===== config.mk =====
export PLATFORM = ihp-sg13g2
export DESIGN_NAME = fb_rect_filler
export DESIGN_NICKNAME = d
export VERILOG_FILES = /design/src/rtl/fb_pkg.sv /design/src/rtl/fb_rect_clip.sv /design/src/rtl/fb_rect_filler.sv
export SDC_FILE = /design/constraint.sdc
export NUM_CORES = 1
export LEC_CHECK = 0
export BUFFER_PORTS_ARGS = -buffer_cell sg13g2_buf_2
export CELL_PAD_IN_SITES_DETAIL_PLACEMENT = 1
export CELL_PAD_IN_SITES_GLOBAL_PLACEMENT = 2
export CORE_ASPECT_RATIO = 1.25
export CORE_MARGIN = 20
export CORE_UTILIZATION = 42
export DETAILED_ROUTE_END_ITERATION = 6
export PLACE_DENSITY_LB_ADDON = 0.12
export SKIP_CTS_REPAIR_TIMING = 1
export SYNTH_ARGS = -nofsm -noshare
export SYNTH_HDL_FRONTEND = slang
export SYNTH_HIERARCHICAL = 1
export SYNTH_SLANG_ARGS = --single-unit

===== constraint.sdc =====
create_clock -name clk_in -period 4.15 [get_ports clk_in]
set_input_delay 0.6225 -clock clk_in [delete_from_list [all_inputs] [get_ports clk_in]]
set_output_delay 0.6225 -clock clk_in [all_outputs]
set_load 0.05 [all_outputs]

===== src/rtl/fb_pkg.sv =====
// Shared constants and types for the rectangle fill engine and its
// frame-buffer write interface.
package fb_pkg;

  localparam int unsigned FB_WIDTH  = 320;
  localparam int unsigned FB_HEIGHT = 180;
  localparam int unsigned FB_X_W    = $clog2(FB_WIDTH);
  localparam int unsigned FB_Y_W    = $clog2(FB_HEIGHT);
  localparam int unsigned FB_ADDR_W = $clog2(FB_WIDTH * FB_HEIGHT);

  typedef logic [FB_X_W-1:0]    x_t;
  typedef logic [FB_Y_W-1:0]    y_t;
  typedef logic [FB_X_W:0]      xs_t;
  typedef logic [FB_Y_W:0]      ys_t;
  typedef logic [FB_ADDR_W-1:0] addr_t;

  typedef struct packed {
    logic [4:0] r;
    logic [5:0] g;
    logic [4:0] b;
  } rgb565_t;

  typedef enum logic {
    FB_OP_FILL = 1'b0,
    FB_OP_SWAP = 1'b1
  } fb_op_e;

  typedef struct packed {
    fb_op_e  op;
    x_t      x;
    y_t      y;
    x_t      w;
    y_t      h;
    rgb565_t color;
  } fb_cmd_t;

  typedef enum logic [1:0] {
    ST_IDLE,
    ST_FILL,
    ST_SWAP
  } fill_state_e;

endpackage


===== src/rtl/fb_rect_clip.sv =====
// Clips a requested rectangle to the write space: exclusive end column/row
// and a flag for rectangles that cover no pixels at all.
module fb_rect_clip
  import fb_pkg::*;
(
  input  logic [FB_X_W-1:0] x,
  input  logic [FB_Y_W-1:0] y,
  input  logic [FB_X_W-1:0] w,
  input  logic [FB_Y_W-1:0] h,
  output logic [FB_X_W-1:0] x_end,
  output logic [FB_Y_W-1:0] y_end,
  output logic              empty
);

  localparam xs_t X_LIM = xs_t'(FB_WIDTH);
  localparam ys_t Y_LIM = ys_t'(FB_HEIGHT);

  xs_t x_sum;
  ys_t y_sum;

  // Sums carry one extra bit so large origins plus extents never wrap.
  always_comb begin
    x_sum = xs_t'(x) + xs_t'(w);
    y_sum = ys_t'(y) + ys_t'(h);
    x_end = (x_sum > X_LIM) ? x_t'(FB_WIDTH)  : x_sum[FB_X_W-1:0];
    y_end = (y_sum > Y_LIM) ? y_t'(FB_HEIGHT) : y_sum[FB_Y_W-1:0];
    empty = (w == '0) || (h == '0) || (xs_t'(x) >= X_LIM) || (ys_t'(y) >= Y_LIM);
  end

endmodule


===== src/rtl/fb_rect_filler.sv =====
// Command-driven rectangle fill engine: streams clipped RGB565 pixel writes in
// raster order into the frame buffer and issues single-cycle buffer swaps.
module fb_rect_filler
  import fb_pkg::*;
(
  input  logic                 clk_in,
  input  logic                 rst_n_in,
  input  logic                 cmd_valid,
  output logic                 cmd_ready,
  input  logic                 cmd_op,
  input  logic [FB_X_W-1:0]    cmd_x,
  input  logic [FB_Y_W-1:0]    cmd_y,
  input  logic [FB_X_W-1:0]    cmd_w,
  input  logic [FB_Y_W-1:0]    cmd_h,
  input  logic [15:0]          cmd_color,
  output logic [15:0]          write_data,
  output logic [FB_ADDR_W-1:0] write_addr,
  output logic                 write_enable,
  output logic                 swap_buffer,
  output logic                 busy
);

  fb_cmd_t     cmd;
  fill_state_e state;
  x_t          clip_x_end;
  y_t          clip_y_end;
  logic        clip_empty;
  addr_t       row0;

  x_t    x_first;
  x_t    x_last;
  y_t    y_last;
  x_t    cur_x;
  y_t    cur_y;
  addr_t row_base;

  always_comb begin
    cmd = '{op: fb_op_e'(cmd_op), x: cmd_x, y: cmd_y, w: cmd_w, h: cmd_h,
            color: rgb565_t'(cmd_color)};
    // One constant multiply per command; per-pixel addresses are incremental.
    row0 = addr_t'(cmd.y) * addr_t'(FB_WIDTH);
  end

  fb_rect_clip u_clip (
    .x     (cmd.x),
    .y     (cmd.y),
    .w     (cmd.w),
    .h     (cmd.h),
    .x_end (clip_x_end),
    .y_end (clip_y_end),
    .empty (clip_empty)
  );

  // cmd_ready is registered so it stays low while reset is held and rises on
  // the first edge after release; otherwise it tracks state == ST_IDLE.
  always_ff @(posedge clk_in or negedge rst_n_in) begin
    if (!rst_n_in) begin
      state        <= ST_IDLE;
      cmd_ready    <= 1'b0;
      write_data   <= '0;
      write_addr   <= '0;
      write_enable <= 1'b0;
      swap_buffer  <= 1'b0;
      busy         <= 1'b0;
      x_first      <= '0;
      x_last       <= '0;
      y_last       <= '0;
      cur_x        <= '0;
      cur_y        <= '0;
      row_base     <= '0;
    end else begin
      case (state)
        ST_IDLE: begin
          if (cmd_valid && cmd_ready) begin
            busy      <= 1'b1;
            cmd_ready <= 1'b0;
            if (cmd.op == FB_OP_SWAP) begin
              state       <= ST_SWAP;
              swap_buffer <= 1'b1;
            end else begin
              // An empty fill still spends one cycle in ST_FILL with no strobe.
              state        <= ST_FILL;
              write_enable <= !clip_empty;
              if (!clip_empty) begin
                write_data <= cmd.color;
                write_addr <= row0 + addr_t'(cmd.x);
                row_base   <= row0;
                cur_x      <= cmd.x;
                cur_y      <= cmd.y;
                x_first    <= cmd.x;
                x_last     <= clip_x_end - x_t'(1);
                y_last     <= clip_y_end - y_t'(1);
              end
            end
          end else begin
            cmd_ready <= 1'b1;
          end
        end
        ST_FILL: begin
          if (!write_enable || (cur_x == x_last && cur_y == y_last)) begin
            state        <= ST_IDLE;
            write_enable <= 1'b0;
            busy         <= 1'b0;
            cmd_ready    <= 1'b1;
          end else if (cur_x == x_last) begin
            cur_x      <= x_first;
            cur_y      <= cur_y + y_t'(1);
            row_base   <= row_base + addr_t'(FB_WIDTH);
            write_addr <= row_base + addr_t'(FB_WIDTH) + addr_t'(x_first);
          end else begin
            cur_x      <= cur_x + x_t'(1);
            write_addr <= write_addr + addr_t'(1);
          end
        end
        ST_SWAP: begin
          state       <= ST_IDLE;
          swap_buffer <= 1'b0;
          busy        <= 1'b0;
          cmd_ready   <= 1'b1;
        end
        default: state <= ST_IDLE;
      endcase
    end
  end

endmodule


==> qor.yml <==
synth_fp_nets: 974
cts_root_buf: "buf_8"
slew_headroom_pct: 77.1
yosysSeqAreaShare_pct: 34.4
slowest_stage: "a221oi_1"
synth_top_area_share_pct: 34.4
outcome: "complete, but fails checks"
dpl.hpwl_um: 24800
fin_total_pwr_mw: 4.28
numCtsBuffers: 17
peakVddDrop_mv: 6.66
ys_ff_latch: 91
synth_common_cells: "107 x o21ai_1, 91 x dfrbpq_1, 76 x nand2_1"
metal4_length_um: 1190
powerDensity_nw_per_um2: 298
drt_iter0_markers: 399
n_tap_cell: 0
cp-start-kind: "input pin"
yosys-top-cells-area: "dfrbpq_1 34%, o21ai_1 7.5%, xnor2_1 5.4%"
synthCells: 920
layout_worst_path_cycle_share_pct: 75.0
cts.sinks: 91
dr.pass1.iters: 4
cp_max_fo: 8
ant_nets: 0
start_util_pct: 42.8
clock_skew_ns: 0.0228
drive_gt1_share_pct: 10.8
hp-start: "swap_buffer$_DFFE_PN0P_"
wirelength_um: 30600
fin_nets: 1097
wl_metal2_um: 16400
rsz0062_at_grt: "no"
comb_power_share_pct: 33.2
cp_cell_sequence: "buf_2, buf_1, a21o_1, a221oi_1, o21ai_1, a21oi_1, nor4_1, nor3_2, a221oi_1, nor4_2, nor2_1, nor3_1, nor2b_1, nor2b_1, nor2b_1, nor2b_1, xnor2_1, o21ai_1"
critPathRequiredTime_ns: 4.33
power_frac_clock_pct: 20.3
arrival_ns: 3.29
fp.dieH_um: 236
grt_max_degree: 17
tns_ns: 0
r2r-start: "cur_x[5]$_DFFE_PN0P_"
switching_share_pct: 33.1
r2r_cells: 11
via_per_inst: 6.70
yosysUniqueCellTypes: 34
max_cap_viol_count: 0
num_rows: 51
min_period_ns: 3.11
yosysTopAreaCell: "dfrbpq_1"
clock_latency_ns: 0.31
n_antenna_cell: 0
hold_end: "swap_buffer$_DFFE_PN0P_"
core_area_sq_um: 30300
rrSetupSlack_ns: 1.86
vias: 7006
violations: "fanout limit"
slew_violations: 0
cp-end-kind: "flop"
whs_ns: 0.289
tightest_slew_ns: 0.574
dieArea_sq_um: 46600
synth_area_sq_um: 13000
clk_pin_slew_worst_paths_ns: 0.03
antenna_found_initial: 0
switchingPower_mw: 1.42
ys_warn_count: 4
pwr-share-seq_pct: 46.5
synthFlopType: "dfrbpq_1"
r2r_end: "write_addr[2]$_DFFE_PN0P_"
htree_levels: 4
cellLeakagePower_nw: 967
drc: 0
wl_metal3_um: 13100
areaGrowthSynthToFinish_pct: 10.8
syn_area_per_cell_sq_um: 14.1
wl_per_cell_um: 29.3
setup_viol: 0
clockBufferDepth: 2
die_width_um: 197
dp_slack_ns: 0.734
gr-total-overflow: 0
io_buffers: 89
grtUsageTotal_pct: 8.91
cpMostUsedCell: "nor2b_1"
io_pins: 90
min_delay_path_depth: 2
grt_pass1_wl_um: 48600
gp_congestion: 0.535
cts_tree: "built"
cpPeakStageDelay_ns: 0.26
hold_class: "flop to flop"
synth_most_common_cell: "o21ai_1"
path_class: "input pin to flop"
drv_fanout: 1
hold_viol: 0
p_int_mw: 2.86
first_global_vias: 7187
setup_slack_ns: 1.04
clock.fmax_mhz: 321
sequential cells by signal (all words and copies together) (netlist names), 2 cells and up:
signal / flops
cur_x: 9
cur_y: 8
row_base: 10
state: 2
write_addr: 16
write_data: 16
x_first: 9
x_last: 9
y_last: 8
metal layers:
| layer | up-vias | global-route usage [%] | share of wire (%) |
|---|---|---|---|
| Metal2 | 3315 | 23.7 | 53 |
| Metal4 | 0 | 0.483 | 3.9 |
| Metal3 | 164 | 12.9 | 43 |
| Metal1 | 3527 | - | - |
| Metal5 | - | 0 | 0 |
power by group through the flow:
| stage | logic (mW) | registers, mW | clock network (mW) |
|---|---|---|---|
| floorplan | 0.859 | 2.16 | 0 |
| global placement | 1.39 | 1.99 | 0 |
| detailed placement | 1.43 | 2.00 | 0 |
| CTS | 1.43 | 1.99 | 0.877 |
| global route | 1.57 | 2.03 | 0.913 |
| finish | 1.42 | 1.99 | 0.868 |
logic make-up after synthesis:
kind of cell              after synthesis  share of synthesized area, %
AOI/OAI and AO/OA                     257                          19.9
xor gates and xnor gates               82                          9.18
buffers and inverters                 111                          7.81
DFF                                    91                          34.4
muxes                                  34                          4.76
and+or+nand+nor                       345                          24.0
worst max-delay path, delay by kind of cell:
kind,cells,cell delay (ns)
compound gates,6,0.94
simple gates,9,1.44
buf+inv,2,0.19
xor+xnor,1,0.10
layout make-up:
type | count | area, sq um
Fill cell | 2181 | 15900
Multi-Input combinational cell | 718 | 7490
Sequential cell | 91 | 4460
Timing Repair Buffer | 169 | 1390
Clock buffer | 17 | 749
Inverter | 46 | 250
Clock inverter | 5 | 27.2
through the flow:
stage	util (%)	area, sq um	std cells
2_1_floorplan	-	13000	920
3_3_place_gp	44.9	13600	1024
3_5_place_dp	44.9	13600	1024
4_1_cts	47.5	14400	1046
5_1_grt	47.5	14400	1046
6_report	47.5	14400	1046
worst max path at each step:
stage                     startpoint                     to  slack (ns)
final                       cmd_y[1]  y_last[7]$_DFFE_PN0P_        1.04
after global routing        cmd_y[1]  y_last[7]$_DFFE_PN0P_        0.74
after floorplan             cmd_h[0]  y_last[7]$_DFFE_PN0P_        1.32
after CTS                   cmd_y[1]  y_last[7]$_DFFE_PN0P_        1.05
after detailed placement    cmd_y[1]  y_last[7]$_DFFE_PN0P_        0.73
after global placement      cmd_y[1]  y_last[7]$_DFFE_PN0P_        0.90
cell usage in the layout (no fill, tap or decap), types with 16 or more instances in the layout:
master,n
nand3_1,27
buf_1,80
dfrbpq_1,91
nor2_1,69
o21ai_1,107
xor2_1,34
mux2_1,34
a21o_1,24
buf_16,16
nand2b_1,28
or2_1,21
a221oi_1,18
inv_1,51
xnor2_1,48
nor3_1,20
nand2_1,76
and2_1,28
buf_2,89
a21oi_1,73
a22oi_1,35
(Power assumes the default switching activity.)
